## config.mk

```make
export PLATFORM = asap7
export DESIGN_NAME = vga_scanout_flat
export DESIGN_NICKNAME = d
export VERILOG_FILES = /design/src/rtl/vga_pkg.sv /design/src/rtl/vga_scanout_if.sv /design/src/rtl/vga_timing.sv /design/src/rtl/vga_scanout.sv /design/src/flat_wrapper.sv
export SDC_FILE = /design/constraint.sdc
export NUM_CORES = 1
export LEC_CHECK = 0
export BUFFER_PORTS_ARGS = -buffer_cell BUFx4_ASAP7_75t_R
export CAP_MARGIN = 25
export CORE_MARGIN = 0.5
export CORE_UTILIZATION = 30
export CORNER = BC
export DETAILED_ROUTE_END_ITERATION = 8
export GPL_ROUTABILITY_DRIVEN = 0
export PLACE_DENSITY = 0.53
export RECOVER_POWER = 50
export SETUP_SLACK_MARGIN = 5.0
export SLEW_MARGIN = 10
export SYNTH_ARGS = -nofsm -noshare
export SYNTH_HDL_FRONTEND = slang
export SYNTH_SLANG_ARGS = --single-unit
```

## constraint.sdc

```tcl
# times in ps, capacitances in fF
create_clock -name clock -period 670 [get_ports clock]
set_clock_uncertainty 20 [all_clocks]
set_input_delay 67 -clock clock [delete_from_list [all_inputs] [get_ports clock]]
set_output_delay 67 -clock clock [all_outputs]
set_load 5 [all_outputs]
```

## src/rtl/vga_pkg.sv

```systemverilog
// Shared VGA 640x480@60 timing constants, 3-bit colour type and DAC bit expansion.
package vga_pkg;

  localparam int H_ACTIVE = 640;
  localparam int H_FP     = 16;
  localparam int H_SYNC   = 96;
  localparam int H_BP     = 48;
  localparam int H_TOTAL  = H_ACTIVE + H_FP + H_SYNC + H_BP;

  localparam int V_ACTIVE = 480;
  localparam int V_FP     = 10;
  localparam int V_SYNC   = 2;
  localparam int V_BP     = 33;
  localparam int V_TOTAL  = V_ACTIVE + V_FP + V_SYNC + V_BP;

  // Buffer is 256 pixels wide, each shown twice horizontally.
  localparam int FB_WIN_W  = 512;
  localparam int DAC_MAX_W = 16;

  typedef logic [2:0] rgb3_t;

  typedef struct packed {
    logic [DAC_MAX_W-1:0] r;
    logic [DAC_MAX_W-1:0] g;
    logic [DAC_MAX_W-1:0] b;
  } dac_t;

  // Callers truncate each channel to their own DAC width.
  function automatic dac_t rgb3_to_dac(rgb3_t c);
    dac_t d;
    d.r = {DAC_MAX_W{c[2]}};
    d.g = {DAC_MAX_W{c[1]}};
    d.b = {DAC_MAX_W{c[0]}};
    return d;
  endfunction

endpackage

```

## src/rtl/vga_scanout_if.sv

```systemverilog
// Frame-buffer read port plus VGA pin bundle; test_sel exists only with SCANOUT_TESTPAT_EN.
interface vga_scanout_if #(
  parameter int ADDR_W  = 17,
  parameter int COLOR_W = 4
);
  import vga_pkg::*;

  rgb3_t              pix_data;
  logic [ADDR_W-1:0]  rAddr;
  logic               RE;
  logic               vga_hsync;
  logic               vga_vsync;
  logic [COLOR_W-1:0] vga_r;
  logic [COLOR_W-1:0] vga_g;
  logic [COLOR_W-1:0] vga_b;
  logic               vga_blank_n;
  logic               frame_start;
  logic               vblank;
`ifdef SCANOUT_TESTPAT_EN
  logic               test_sel;
`endif

  modport master (
    input  pix_data,
`ifdef SCANOUT_TESTPAT_EN
    input  test_sel,
`endif
    output rAddr, RE, vga_hsync, vga_vsync, vga_r, vga_g, vga_b,
    output vga_blank_n, frame_start, vblank
  );

  modport slave (
    output pix_data,
`ifdef SCANOUT_TESTPAT_EN
    output test_sel,
`endif
    input  rAddr, RE, vga_hsync, vga_vsync, vga_r, vga_g, vga_b,
    input  vga_blank_n, frame_start, vblank
  );

endinterface

```

## src/rtl/vga_timing.sv

```systemverilog
// Pixel-strobe divider and 800x525 raster counters with raw sync/active decode.
module vga_timing
  import vga_pkg::*;
#(
  parameter int CLK_DIV = 2
) (
  input  logic       i_clk,
  input  logic       i_rst,
  output logic       o_tick,
  output logic [9:0] o_hcount,
  output logic [9:0] o_vcount,
  output logic       o_hsync,
  output logic       o_vsync,
  output logic       o_active,
  output logic       o_frame_start
);

  localparam int DIV_W = (CLK_DIV > 1) ? $clog2(CLK_DIV) : 1;
  localparam logic [DIV_W-1:0] L_DIV_LAST = DIV_W'(CLK_DIV - 1);
  localparam logic [9:0] L_H_LAST = 10'(H_TOTAL - 1);
  localparam logic [9:0] L_V_LAST = 10'(V_TOTAL - 1);
  localparam logic [9:0] L_H_ACT  = 10'(H_ACTIVE);
  localparam logic [9:0] L_V_ACT  = 10'(V_ACTIVE);
  localparam logic [9:0] L_HS_BEG = 10'(H_ACTIVE + H_FP);
  localparam logic [9:0] L_HS_END = 10'(H_ACTIVE + H_FP + H_SYNC);
  localparam logic [9:0] L_VS_BEG = 10'(V_ACTIVE + V_FP);
  localparam logic [9:0] L_VS_END = 10'(V_ACTIVE + V_FP + V_SYNC);

  logic [DIV_W-1:0] r_div;
  logic [9:0]       r_hcount;
  logic [9:0]       r_vcount;
  logic             r_frame_start;
  logic             w_tick;
  logic             w_h_last;
  logic             w_v_last;

  assign w_tick   = (r_div == L_DIV_LAST);
  assign w_h_last = (r_hcount == L_H_LAST);
  assign w_v_last = (r_vcount == L_V_LAST);

  always_ff @(posedge i_clk or posedge i_rst) begin
    if (i_rst)       r_div <= '0;
    else if (w_tick) r_div <= '0;
    else             r_div <= r_div + 1'b1;
  end

  always_ff @(posedge i_clk or posedge i_rst) begin
    if (i_rst) begin
      r_hcount <= '0;
      r_vcount <= '0;
    end else if (w_tick) begin
      if (w_h_last) begin
        r_hcount <= '0;
        r_vcount <= w_v_last ? 10'd0 : r_vcount + 10'd1;
      end else begin
        r_hcount <= r_hcount + 10'd1;
      end
    end
  end

  // Registered so the pulse coincides with the counters already sitting at (0,0).
  always_ff @(posedge i_clk or posedge i_rst) begin
    if (i_rst) r_frame_start <= 1'b0;
    else       r_frame_start <= w_tick & w_h_last & w_v_last;
  end

  assign o_tick        = w_tick;
  assign o_hcount      = r_hcount;
  assign o_vcount      = r_vcount;
  assign o_hsync       = !((r_hcount >= L_HS_BEG) && (r_hcount < L_HS_END));
  assign o_vsync       = !((r_vcount >= L_VS_BEG) && (r_vcount < L_VS_END));
  assign o_active      = (r_hcount < L_H_ACT) && (r_vcount < L_V_ACT);
  assign o_frame_start = r_frame_start;

endmodule

```

## src/rtl/vga_scanout.sv

```systemverilog
// 256x240 frame-buffer scanout to 640x480 VGA, 2x2 pixels, 64-px side borders.
// Optional SCANOUT_TESTPAT_EN adds test_sel for an 8-bar pattern without RAM reads.
module vga_scanout
  import vga_pkg::*;
#(
  parameter int CLK_DIV  = 2,
  parameter int COLOR_W  = 4,
  parameter int ADDR_W   = 17,
  parameter int H_OFFSET = 64
) (
  input  logic          clock,
  input  logic          reset,
  vga_scanout_if.master bus
);

  localparam logic [9:0] L_WIN_BEG = 10'(H_OFFSET);
  localparam logic [9:0] L_WIN_END = 10'(H_OFFSET + FB_WIN_W);
  localparam logic [9:0] L_V_ACT   = 10'(V_ACTIVE);

  logic       w_tick;
  logic [9:0] w_hcount;
  logic [9:0] w_vcount;
  logic       w_hsync;
  logic       w_vsync;
  logic       w_active;
  logic       w_frame_start;
  logic       w_in_win;
  logic       w_rd;
  logic [7:0] w_fb_x;
  logic [7:0] w_fb_y;
  rgb3_t      w_colour;
  dac_t       w_dac;

  logic [ADDR_W-1:0]  r_addr_p1;
  logic               r_vld_p1;
  logic               r_hs_p1;
  logic               r_vs_p1;
  logic               r_act_p1;
  logic               r_win_p1;
  logic               r_hs_p2;
  logic               r_vs_p2;
  logic               r_act_p2;
  logic [COLOR_W-1:0] r_r_p2;
  logic [COLOR_W-1:0] r_g_p2;
  logic [COLOR_W-1:0] r_b_p2;
`ifdef SCANOUT_TESTPAT_EN
  logic               r_tp_p1;
  rgb3_t              r_bar_p1;
`endif

  vga_timing #(.CLK_DIV(CLK_DIV)) u_tim (
    .i_clk         (clock),
    .i_rst         (reset),
    .o_tick        (w_tick),
    .o_hcount      (w_hcount),
    .o_vcount      (w_vcount),
    .o_hsync       (w_hsync),
    .o_vsync       (w_vsync),
    .o_active      (w_active),
    .o_frame_start (w_frame_start)
  );

  assign w_in_win = (w_hcount >= L_WIN_BEG) && (w_hcount < L_WIN_END) && (w_vcount < L_V_ACT);
  assign w_fb_x   = 8'((w_hcount - L_WIN_BEG) >> 1);
  assign w_fb_y   = 8'(w_vcount >> 1);
`ifdef SCANOUT_TESTPAT_EN
  assign w_rd     = w_in_win && !bus.test_sel;
`else
  assign w_rd     = w_in_win;
`endif

  // Stage 1: issue RAM read, register raster decode
  always_ff @(posedge clock or posedge reset) begin
    if (reset) begin
      r_addr_p1 <= '0;
      r_vld_p1  <= 1'b0;
      r_hs_p1   <= 1'b1;
      r_vs_p1   <= 1'b1;
      r_act_p1  <= 1'b0;
      r_win_p1  <= 1'b0;
`ifdef SCANOUT_TESTPAT_EN
      r_tp_p1   <= 1'b0;
      r_bar_p1  <= '0;
`endif
    end else begin
      r_vld_p1 <= w_tick & w_rd;
      if (w_tick) begin
        if (w_rd) r_addr_p1 <= ADDR_W'({w_fb_y, w_fb_x});
        r_hs_p1  <= w_hsync;
        r_vs_p1  <= w_vsync;
        r_act_p1 <= w_active;
        r_win_p1 <= w_in_win;
`ifdef SCANOUT_TESTPAT_EN
        r_tp_p1  <= bus.test_sel;
        r_bar_p1 <= w_fb_x[7:5];
`endif
      end
    end
  end

`ifdef SCANOUT_TESTPAT_EN
  assign w_colour = r_tp_p1 ? r_bar_p1 : bus.pix_data;
`else
  assign w_colour = bus.pix_data;
`endif
  assign w_dac = rgb3_to_dac(w_colour);

  // Stage 2: capture RAM data, expand colour, align with syncs
  always_ff @(posedge clock or posedge reset) begin
    if (reset) begin
      r_hs_p2  <= 1'b1;
      r_vs_p2  <= 1'b1;
      r_act_p2 <= 1'b0;
      r_r_p2   <= '0;
      r_g_p2   <= '0;
      r_b_p2   <= '0;
    end else if (w_tick) begin
      r_hs_p2  <= r_hs_p1;
      r_vs_p2  <= r_vs_p1;
      r_act_p2 <= r_act_p1;
      r_r_p2   <= r_win_p1 ? COLOR_W'(w_dac.r) : '0;
      r_g_p2   <= r_win_p1 ? COLOR_W'(w_dac.g) : '0;
      r_b_p2   <= r_win_p1 ? COLOR_W'(w_dac.b) : '0;
    end
  end

  assign bus.rAddr       = r_addr_p1;
  assign bus.RE          = r_vld_p1;
  assign bus.vga_hsync   = r_hs_p2;
  assign bus.vga_vsync   = r_vs_p2;
  assign bus.vga_blank_n = r_act_p2;
  assign bus.vga_r       = r_r_p2;
  assign bus.vga_g       = r_g_p2;
  assign bus.vga_b       = r_b_p2;
  assign bus.frame_start = w_frame_start;
  // Upstream write gating wants the live line number, not the pipelined one.
  assign bus.vblank      = (w_vcount >= L_V_ACT);

endmodule
```

## src/flat_wrapper.sv

```systemverilog
// flat-port wrapper written by rule: the top's interface ports become plain ports
module vga_scanout_flat import vga_pkg::*;
#(
  parameter int CLK_DIV  = 2,
  parameter int COLOR_W  = 4,
  parameter int ADDR_W   = 17,
  parameter int H_OFFSET = 64
)
  (clock, reset, bus_pix_data, bus_rAddr, bus_RE, bus_vga_hsync, bus_vga_vsync, bus_vga_r, bus_vga_g, bus_vga_b, bus_vga_blank_n, bus_frame_start, bus_vblank);
  vga_scanout_if #(.ADDR_W(ADDR_W), .COLOR_W(COLOR_W)) bus_i ();
  input  logic clock;
  input  logic reset;
  input wire logic [$bits(bus_i.pix_data)-1:0] bus_pix_data;
  output wire logic [$bits(bus_i.rAddr)-1:0] bus_rAddr;
  output wire logic [$bits(bus_i.RE)-1:0] bus_RE;
  output wire logic [$bits(bus_i.vga_hsync)-1:0] bus_vga_hsync;
  output wire logic [$bits(bus_i.vga_vsync)-1:0] bus_vga_vsync;
  output wire logic [$bits(bus_i.vga_r)-1:0] bus_vga_r;
  output wire logic [$bits(bus_i.vga_g)-1:0] bus_vga_g;
  output wire logic [$bits(bus_i.vga_b)-1:0] bus_vga_b;
  output wire logic [$bits(bus_i.vga_blank_n)-1:0] bus_vga_blank_n;
  output wire logic [$bits(bus_i.frame_start)-1:0] bus_frame_start;
  output wire logic [$bits(bus_i.vblank)-1:0] bus_vblank;
  assign bus_i.pix_data = bus_pix_data;
  assign bus_rAddr = bus_i.rAddr;
  assign bus_RE = bus_i.RE;
  assign bus_vga_hsync = bus_i.vga_hsync;
  assign bus_vga_vsync = bus_i.vga_vsync;
  assign bus_vga_r = bus_i.vga_r;
  assign bus_vga_g = bus_i.vga_g;
  assign bus_vga_b = bus_i.vga_b;
  assign bus_vga_blank_n = bus_i.vga_blank_n;
  assign bus_frame_start = bus_i.frame_start;
  assign bus_vblank = bus_i.vblank;
  vga_scanout #(.CLK_DIV(CLK_DIV), .COLOR_W(COLOR_W), .ADDR_W(ADDR_W), .H_OFFSET(H_OFFSET)) u_core (.clock(clock), .reset(reset), .bus(bus_i));
endmodule
```

==> results of run 1 <==
## report_power, final
group          total [mW]  internal, mW  leakage [nW]  switching (mW)
sequential         0.0654        0.0654          5.16               0
clock              0.0694        0.0306         0.772          0.0388
combinational     0.00590      0.000836          16.0         0.00505
total               0.141        0.0968          21.9          0.0438
## area by class of cell
| cell class | count | share of cell area (%) |
|---|---|---|
| timing repair buffer | 39 | 9.061 |
| inverter | 38 | 3.811 |
| tap | 80 | 5.349 |
| tie | 50 | 5.015 |
| sequential | 49 | 42.59 |
| clock buffer | 6 | 1.705 |
| clock inverter | 2 | 0.4681 |
| multi-input combinational | 129 | 32.00 |
## per-layer routing
| metal | global-route usage (%) | wire, um |
|---|---|---|
| M7 | 0 | 0 |
| M2 | 13.86 | 281 |
| M4 | 1.713 | 37 |
| M5 | 1.038 | 11 |
| M6 | 0 | 0 |
| M3 | 10.12 | 300 |
## placed cells by master (no fill, tap or decap)
master and count:
AO22x1 3, AOI211x1 1, XOR2x2 9, OR5x2 1
OR5x1 5, NAND3x1 1, BUFx2 1, AND2x2 3
INVx1 38, OR2x6 1, BUFx4 43, AND5x1 3
XNOR2x2 5, AND4x1 3, OA31x2 1, AOI22x1 1
OR2x2 2, AOI21x1 10, TIEHIx1 49, NOR2x1 7
BUFx12 1, NAND2x1 7, AND3x1 19, OA21x2 9
TIELOx1 1, AO21x1 14, OAI21x1 4, AND3x2 1
OR4x1 12, INVx5 2, OA211x2 1, OR3x1 6
DFFASRHQNx1 49
## cell families after synthesis
kind of cell	synth area share, %
xor+xnor	6.162
flops	50.98
simple gates	18.89
buf+inv	10.48
other cells	0.2401
compound gates	13.25
## worst paths after layout
path                                   endpoint  cells past startpoint
setup / recovery            u_core.bus.rAddr[9]                      4
hold / removal              u_core.bus.vga_b[2]                      2
setup reg to reg            u_core.bus.rAddr[9]                      4
hold reg to reg                  u_core.r_hs_p1                      1
max in group asynchronous  u_core.bus.vga_vsync                      3
min in group asynchronous   u_core.bus.vga_r[2]                      3
## through the flow
step,area [um2],util [%]
6_report,43.61,36.84
5_1_grt,43.61,36.84
4_1_cts,43.62,36.85
3_5_place_dp,42.68,36.05
3_3_place_gp,42.68,36.05
2_1_floorplan,38.53,-
==> results.md, run 1 <==
* Layout fillers at 584
* Avg Inst Size Synth at 0.1499 um2
* Post-route DRC at 0
* Clock Pin Slew Worst Setup and Hold Paths at 22 ps
* Max Clock Freq at 3.155 GHz
* Worst-path maximum fanout at 18
* Largest register FFs at 16
* Die Y at 12.02 um
* CP arrival at 328 ps
* Iteration-0 DRC Markers at 42
* Top area cells in the synthesized netlist: DFFASRHQNx1, AND3x1, INVx1, BUFx2, XOR2x2
* Post-DRT Antenna Nets at 0
* Post-synth top area share at 50.98%
* Async set or reset register ratio after synthesis at 100.0%
* Slew HR at 46.68%
* Ys flop type: DFFASRHQNx1
* Buffers & Inverters on Critical Path at 1
* Register area share after synthesis at 50.98%
* RSZ-0062 raised after global routing: false
* Leakage at 21.89 nW
* CP startpoint: u_core.u_tim.o_tick
* Footprint of the multi-input gates at 13.95 um2
* Remaining global-route overflow at 0
* Top-count cell post-synth: DFFASRHQNx1
* Total Power at 140.6 uW
* Clock buffer depth at 2
* Total GRT Usage at 5.426%
* Yosys warning count at 1
* Core area at 118.4 um2
* Final hold violations at 0
* Initial core utilization at 30.78%
* Worst-Margin Slew at 170.6 ps
* Crit. End Element: flop
* Root buffer cell: BUFx4
* Worst VDD drop at 1206 uV
* Cells after synthesis at 243
* Pwr dens at 3225 nW/um2
* P&R area growth vs syn at 19.69%
* Post-Layout Cell Count at 393
* Hold path startpoint: bus_pix_data[0]
* Final WS setup at 353.0 ps
* Startpoint Class: flop
* Post-CTS Setup Bufs at 0
* Antenna Diode Count at 0
* # port buffers at 38
* Post-synth top area cell: DFFASRHQNx1
* CTS Buf Count at 5
* Ratio of cells with drive above 1 in the final layout at 25.56%
* # setup viols final at 0
* Slowest-stage cell, CP: DFFASRHQNx1
* Tcrit/Tclk final at 47.31%
* Most frequent cells after synthesis: DFFASRHQNx1, INVx1, BUFx2
* # nets final at 317
* First-pass GRT wire length at 1.042 mm
* Largest net degree at the start of global routing at 50
* Status: finished, final reports clean
* Register area at 18.57 um2
* Seq cells post-synth at 49
* CP Cell Sequence: INVx1, AND3x1, NAND2x1, OA21x2
* Clock latency on the worst-skew pair at 44 ps
* DR vias/cell at 5.888
* Final Max Tran Viols at 0
* Setup Crit Path Kind: reg2reg
* Minimum clock period at 317.0 ps
* Total Wirelength at 631 um
* Max cap viols at 0
* Die width at 12.02 um
* CTS H-tree lvls at 2
* CTS tree: done
* CP Data Required Time at 681 ps
* Post-CTS Hold Fix Bufs at 0
* Min-delay worst type: in2reg
* FF-to-FF setup slack at 353 ps
* Post-synth cell types at 32
* Vias at 2314
* Cell Area, Synth at 36.44 um2
* Critical path's top delay family: simple AND/OR/NAND/NOR gates
* FF-to-FF Start: u_core.u_tim.o_tick
* Drt pass-1 iters at 2
* Die ar. at 144.5 um2
* # IOs at 40
* Total negative slack at 0 ps
* # rows at 40
* CP peak stage delay at 87 ps
* Cells after DPL at 385
* Average wire per standard cell at 1.606 um
* # resized after CTS at 0
* Hold slack at 18.11 ps
* CTS Sinks at 49
* DP Worst Slack at 353.2 ps
* HPWL after detailed placement at 460.7 um
* Number of global-route vias before repair at 2116
(Power assumes the default switching activity.)
==> inputs of run 2 (changes only) <==
==> constraint.sdc (replaced) <==
# times in ps, capacitances in fF
create_clock -name clock -period 310 [get_ports clock]
set_clock_uncertainty 20 [all_clocks]
set_input_delay 31 -clock clock [delete_from_list [all_inputs] [get_ports clock]]
set_output_delay 31 -clock clock [all_outputs]
set_load 5 [all_outputs]
==> run 2 against run 1 <==
Compared with the run above: die area unchanged; worst hold slack got worse by 12 ps; first-iteration DRC count decreased by 9.5%; sequential power increased by 120%; final area increased by 1.5%; critical path depth decreased by 1; sequential cell count unchanged; register-to-register slack got worse by 280 ps; via count increased by 3.2%.
==> results.md, run 2 (same netlist as run 1, synthesis figures left out) <==
* Slew HR at 50.40% (+3.7 points)
* Slowest-stage cell, CP: DFFASRHQNx1
* Cells after DPL at 390 (+1.3%)
* Core area at 118.4 um2 (unchanged)
* Largest net degree at the start of global routing at 27 (-46%)
* Max cap viols at 0 (unchanged)
* # port buffers at 38 (unchanged)
* CP Data Required Time at 259 ps (-422 ps)
* CP Cell Sequence: OR4x1, NAND2x1, BUFx4
* Max Clock Freq at 4.181 GHz
* Minimum clock period at 239.2 ps
* # IOs at 40 (unchanged)
* Total GRT Usage at 5.698% (+0.27 points)
* Critical path's top delay family: simple AND/OR/NAND/NOR gates
* DP Worst Slack at 73.93 ps (-279.3 ps)
* Setup Crit Path Kind: reg2out
* Antenna Diode Count at 0 (unchanged)
* Clock latency on the worst-skew pair at 43 ps (about the same)
* Post-CTS Setup Bufs at 0 (unchanged)
* Commonest non-fill, non-tap cells in the layout: DFFASRHQNx1, TIEHIx1, BUFx4
* Reg2reg end: u_core.bus.rAddr[14]
* CP peak stage delay at 59 ps (-27 ps)
* Die width at 12.02 um (unchanged)
* FF-to-FF setup slack at 71 ps (-282 ps)
* HPWL after detailed placement at 485.3 um (+5.3%)
* P&R area growth vs syn at 21.49%
* Root buffer cell: BUFx4
* Clock buffer depth at 2 (unchanged)
* Initial core utilization at 30.78% (unchanged)
* RSZ-0062 raised after global routing: false
* Worst-Margin Slew at 158.7 ps (-11.91 ps)
* CTS H-tree lvls at 2 (unchanged)
* Final Max Tran Viols at 0 (unchanged)
* Reg2Reg Depth at 5 (+1)
* Final WS setup at 70.79 ps (-282.2 ps)
* Total Wirelength at 657 um (+4.1%)
* Crit. End Element: output pin
* Post-DRT Antenna Nets at 0 (unchanged)
* Clock Pin Slew Worst Setup and Hold Paths at 21 ps (about the same)
* Drt pass-1 iters at 2 (unchanged)
* Total negative slack at 0 ps (unchanged)
* CTS Sinks at 49 (unchanged)
* Tcrit/Tclk final at 77.16%
* Iteration-0 DRC Markers at 38 (-9.5%)
* Layout fillers at 589 (+0.86%)
* Worst-path maximum fanout at 7 (-11)
* Placed inst area at 43.17 um2 (+1.2%)
* DR vias/cell at 5.913 (+0.43%)
* Vias at 2389 (+3.2%)
* # nets final at 328 (+3.5%)
* Number of global-route vias before repair at 2247 (+6.2%)
* # resized after CTS at 0 (unchanged)
* Post-Layout Cell Count at 404 (+2.8%)
* Final hold violations at 0 (unchanged)
* Post-route DRC at 0 (unchanged)
* First-pass GRT wire length at 1.094 mm (+5.0%)
* Post-CTS Hold Fix Bufs at 6 (+6)
* CTS Buf Count at 5 (unchanged)
* Buffers & Inverters on Critical Path at 1 (unchanged)
* Min-delay worst type: in2async
* Average wire per standard cell at 1.626 um (+1.3%)
* FF-to-FF Start: u_core.u_tim.o_hcount[9]
* Status: finished, final reports clean
* CTS tree: done
* Final instance area at 44.26 um2 (+1.5%)
* Hold slack at 6.024 ps (-12.09 ps)
* Remaining global-route overflow at 0 (unchanged)
* CP arrival at 188 ps (-140 ps)
* # setup viols final at 0 (unchanged)
* Ratio of cells with drive above 1 in the final layout at 27.78% (+2.2 points)
* Largest register FFs at 16 (unchanged)
* Pwr dens at 6392 nW/um2 (+98%)
* # rows at 40 (unchanged)
* Die ar. at 144.5 um2 (unchanged)
* Die Y at 12.02 um (unchanged)
* Leakage at 22.59 nW (+3.2%)
* Startpoint Class: flop
* Worst VDD drop at 3005 uV (+150%)
[run 2: cell types whose count changed in the layout (fill, tap and decap cells not counted)]
cell    previous run  this run
INVx5              2         1
OR5x2              1         0
INVx3              0         1
BUFx12             1         0
BUFx2              1         9
BUFx3              0         4
OR5x1              5         6
[run 2: report_power, final]
part           switching, mW  internal [mW]  leakage (nW)  total (mW)
clock network         0.0796         0.0475         0.554       0.127
registers                  0          0.141          5.16       0.141
logic                 0.0114        0.00308          16.9      0.0145
total                 0.0910          0.192          22.6       0.283
[run 2: layer usage]
layer / global-route usage [%] / routed length (um)
M2: 13.38 / 270
M3: 11.33 / 327
M4: 1.768 / 45
M5: 1.431 / 14
M6: 0 / 0
M7: 0 / 0
[run 2: how the worst max path moves through the flow]
stage                        startpoint  cells after the start                       end  slack (ps)
2_1_floorplan       u_core.u_tim.o_tick                      6  u_core.u_tim.o_vcount[6]          82
3_3_place_gp   u_core.u_tim.o_hcount[9]                      5      u_core.bus.rAddr[14]          79
3_5_place_dp   u_core.u_tim.o_hcount[9]                      5       u_core.bus.rAddr[0]          74
4_1_cts        u_core.u_tim.o_vcount[5]                      3                bus_vblank          68
5_1_grt        u_core.u_tim.o_hcount[9]                      5      u_core.bus.rAddr[14]          61
6_report       u_core.u_tim.o_vcount[5]                      3                bus_vblank          71
[run 2: area by class of cell]
| cell class | instances | area, um2 | share of cell area [%] |
|---|---|---|---|
| clock buffer | 6 | 0.5832 | 1.318 |
| tie | 50 | 2.187 | 4.941 |
| clock inverter | 2 | 0.1750 | 0.3953 |
| sequential | 49 | 18.57 | 41.96 |
| inverter | 38 | 1.662 | 3.755 |
| tap | 80 | 2.333 | 5.270 |
| timing repair buffer | 50 | 4.811 | 10.87 |
| multi-input combinational | 129 | 13.94 | 31.49 |
[run 2: metrics by stage]
step                      util [%]  power [mW]
after floorplan                  -      0.1562
after global placement       36.47      0.1593
after detailed placement     36.47      0.1594
after CTS                    37.48      0.2866
after global routing         37.39      0.2939
final                        37.39      0.2829
==> inputs of run 3 (changes only) <==
--- a/config.mk
+++ b/config.mk
@@ -12,7 +12,7 @@
 export CORNER = BC
 export DETAILED_ROUTE_END_ITERATION = 8
 export GPL_ROUTABILITY_DRIVEN = 0
-export PLACE_DENSITY = 0.53
+export PLACE_DENSITY = 0.55
 export RECOVER_POWER = 50
 export SETUP_SLACK_MARGIN = 5.0
 export SLEW_MARGIN = 10
==> constraint.sdc (replaced) <==
# times in ps, capacitances in fF
create_clock -name clock -period 207 [get_ports clock]
set_clock_uncertainty 20 [all_clocks]
set_input_delay 20.7 -clock clock [delete_from_list [all_inputs] [get_ports clock]]
set_output_delay 20.7 -clock clock [all_outputs]
set_load 5 [all_outputs]
==> run 3 against run 2 <==
Compared with the run above: largest cell class unchanged; die area unchanged; critical endpoint is now u_core.u_tim.o_vcount[7]; final cell count up 10%; register-to-register slack worse by 70 ps; clock-buffer cell count up 1; utilization up 3.4 points; routed wire length up 5.9%; worst hold slack worse by 3.3 ps; sequential cell count unchanged; critical path depth up 1; setup slack worse by 70 ps.
==> results.md, run 3 (same netlist as run 1, synthesis figures left out) <==
* Status: finished, final reports clean
* Clock latency on the worst-skew pair at 44 ps (about the same)
* Minimum clock period at 205.9 ps
* CTS Buf Count at 5 (unchanged)
* Core area at 118.4 um2 (unchanged)
* Iteration-0 DRC Markers at 80 (+110%)
* Total GRT Usage at 6.110% (+0.41 points)
* Post-route DRC at 0 (unchanged)
* Tcrit/Tclk final at 99.48%
* Clock buffer depth at 2 (unchanged)
* # rows at 40 (unchanged)
* Number of global-route vias before repair at 2422 (+7.8%)
* Sequential power share at 48.4% (-1.5 points)
* Vias at 2589 (+8.4%)
* Max Clock Freq at 4.856 GHz
* Ratio of cells with drive above 1 in the final layout at 36.99% (+9.2 points)
* Remaining global-route overflow at 0 (unchanged)
* Sw frac at 29.95% (-2.2 points)
* Setup Crit Path Kind: reg2reg
* Initial core utilization at 30.78% (unchanged)
* Die width at 12.02 um (unchanged)
* Comb pwr share at 5.4% (+0.3 points)
* Die ar. at 144.5 um2 (unchanged)
* Startpoint Class: flop
* Drt pass-1 iters at 4 (+2)
* Reg2Reg Depth at 4 (-1)
* Reg2reg end: u_core.u_tim.o_vcount[7]
* Total Power at 437.7 uW (+55%)
* CTS Sinks at 49 (unchanged)
* Average wire per standard cell at 1.564 um (-3.8%)
* CTS tree: done
* Post-DRT Antenna Nets at 0 (unchanged)
* Crit. End Element: flop
* Final Max Tran Viols at 0 (unchanged)
* Final WS setup at 1.072 ps (-69.72 ps)
* RSZ-0062 raised after global routing: true
* P&R area growth vs syn at 32.65%
* Slew HR at 70.44% (+20 points)
* First-pass GRT wire length at 1.165 mm (+6.5%)
* Clock Pin Slew Worst Setup and Hold Paths at 20 ps (about the same)
* # IOs at 40 (unchanged)
* CP peak stage delay at 47 ps (-12 ps)
* Worst-path maximum fanout at 6 (-1)
* Hold slack at 2.695 ps (-3.330 ps)
* Commonest non-fill, non-tap cells in the layout: DFFASRHQNx1, TIEHIx1, BUFx4
* Slowest-stage cell, CP: OR5x2
* Net Sw Power at 131.1 uW (+44%)
* DP Worst Slack at 1.590 ps (-72.34 ps)
* Root buffer cell: BUFx4
* CP Data Required Time at 218 ps (-41 ps)
* HPWL after detailed placement at 516.9 um (+6.5%)
* Pwr dens at 9056 nW/um2 (+42%)
* Die Y at 12.02 um (unchanged)
* Cells after DPL at 416 (+6.7%)
* Max cap viols at 0 (unchanged)
* CP startpoint: u_core.u_tim.o_hcount[2]
* Worst VDD drop at 4365 uV (+45%)
* CTS H-tree lvls at 2 (unchanged)
* Clk pwr share at 46.2% (+1.3 points)
* Placed inst area at 45.68 um2 (+5.8%)
* # nets final at 369 (+13%)
* Total Wirelength at 696 um (+5.9%)
* FF-to-FF setup slack at 1 ps (-70 ps)
* DR vias/cell at 5.818 (-1.6%)
* CP Cell Sequence: OR5x2, OR2x6, OR5x1, XOR2x2
* # setup viols final at 0 (unchanged)
* Leakage at 29.02 nW (+28%)
* Largest register FFs at 16 (unchanged)
* Antenna Diode Count at 0 (unchanged)
* Post-Layout Cell Count at 445 (+10%)
* Largest net degree at the start of global routing at 19 (-30%)
* CP arrival at 217 ps (+29 ps)
* Final hold violations at 0 (unchanged)
* FF-to-FF Start: u_core.u_tim.o_hcount[2]
* Internal power at 306.6 uW (+60%)
* Final instance area at 48.33 um2 (+9.2%)
* # port buffers at 38 (unchanged)
* Worst-Margin Slew at 94.59 ps (-64.12 ps)
* Min-delay worst type: in2async
[run 3: cell count changes in the layout (fill, tap and decap cells not counted)]
cell,change
AND3x1,-1
AND3x2,+1
BUFx2,+7
BUFx3,+27
BUFx4,-1
BUFx5,+1
BUFx6f,+6
BUFx8,+1
INVx5,-1
NAND2x1,-2
NAND2x2,+2
OR2x2,+1
OR5x1,-1
OR5x2,+1
[run 3: critical path, delay by kind of cell (launching register included)]
family        cells  cell delay [ps]
flops             1               44
xor+xnor          1               25
simple gates      3              102
[run 3: repair_timing]
| item | CTS | global route |
|---|---|---|
| cloned | 1 | 0 |
| setup buffers | 5 | 4 |
| gates resized for setup | 2 | 6 |
| pin swaps | 7 | 8 |
| hold buffers | 11 | 0 |
| setup endpoints to repair | 12 | 26 |
| endpoints found under the hold margin | 14 | 0 |
[run 3: through the flow]
| stage | setup TNS [ps] | utilization, % |
|---|---|---|
| after floorplan | -84.23 | - |
| after global placement | 0 | 38.58 |
| after detailed placement | 0 | 38.58 |
| after CTS | 0 | 40.44 |
| after global routing | -6.223 | 40.83 |
| final | 0 | 40.83 |
[run 3: layout make-up]
type / count / area (um2)
flip-flops and latches: 49 / 18.57
well taps: 80 / 2.333
clock buffers: 7 / 0.7582
multi-input cells: 130 / 14.17
fillers: 575 / 70.06
clock inverters: 1 / 0.07290
tie cells: 50 / 2.187
repair buffers: 90 / 8.573
inverters: 38 / 1.662
[run 3: worst max path at each step]
stage	to	slack, ps	cells after the start
finish	u_core.u_tim.o_vcount[7]	1	4
CTS	u_core.bus.rAddr[11]	0.3	6
detailed placement	u_core.u_tim.o_vcount[6]	2	4
floorplan	u_core.u_tim.o_vcount[6]	-21	6
global placement	u_core.u_tim.o_vcount[6]	2	4
global route	u_core.u_tim.o_vcount[7]	-3	4
[run 3: per-layer routing]
layer	part of all wire (%)	vias to the layer above	routed length, um	global-route usage, %
M1	-	991	-	-
M4	8.2	25	57	1.904
M6	0	0	0	0
M3	49	133	342	11.99
M2	40	1440	279	14.46
M5	2.3	0	16	1.628
M7	0	-	0	0
[run 3: power by group through the flow]
stage                     clock (mW)  sequential (mW)  combinational, mW
final                          0.202            0.212             0.0238
after detailed placement           0            0.219             0.0216
after floorplan                    0            0.219             0.0150
after CTS                      0.205            0.212             0.0249
after global placement             0            0.219             0.0215
after global routing           0.214            0.212             0.0259
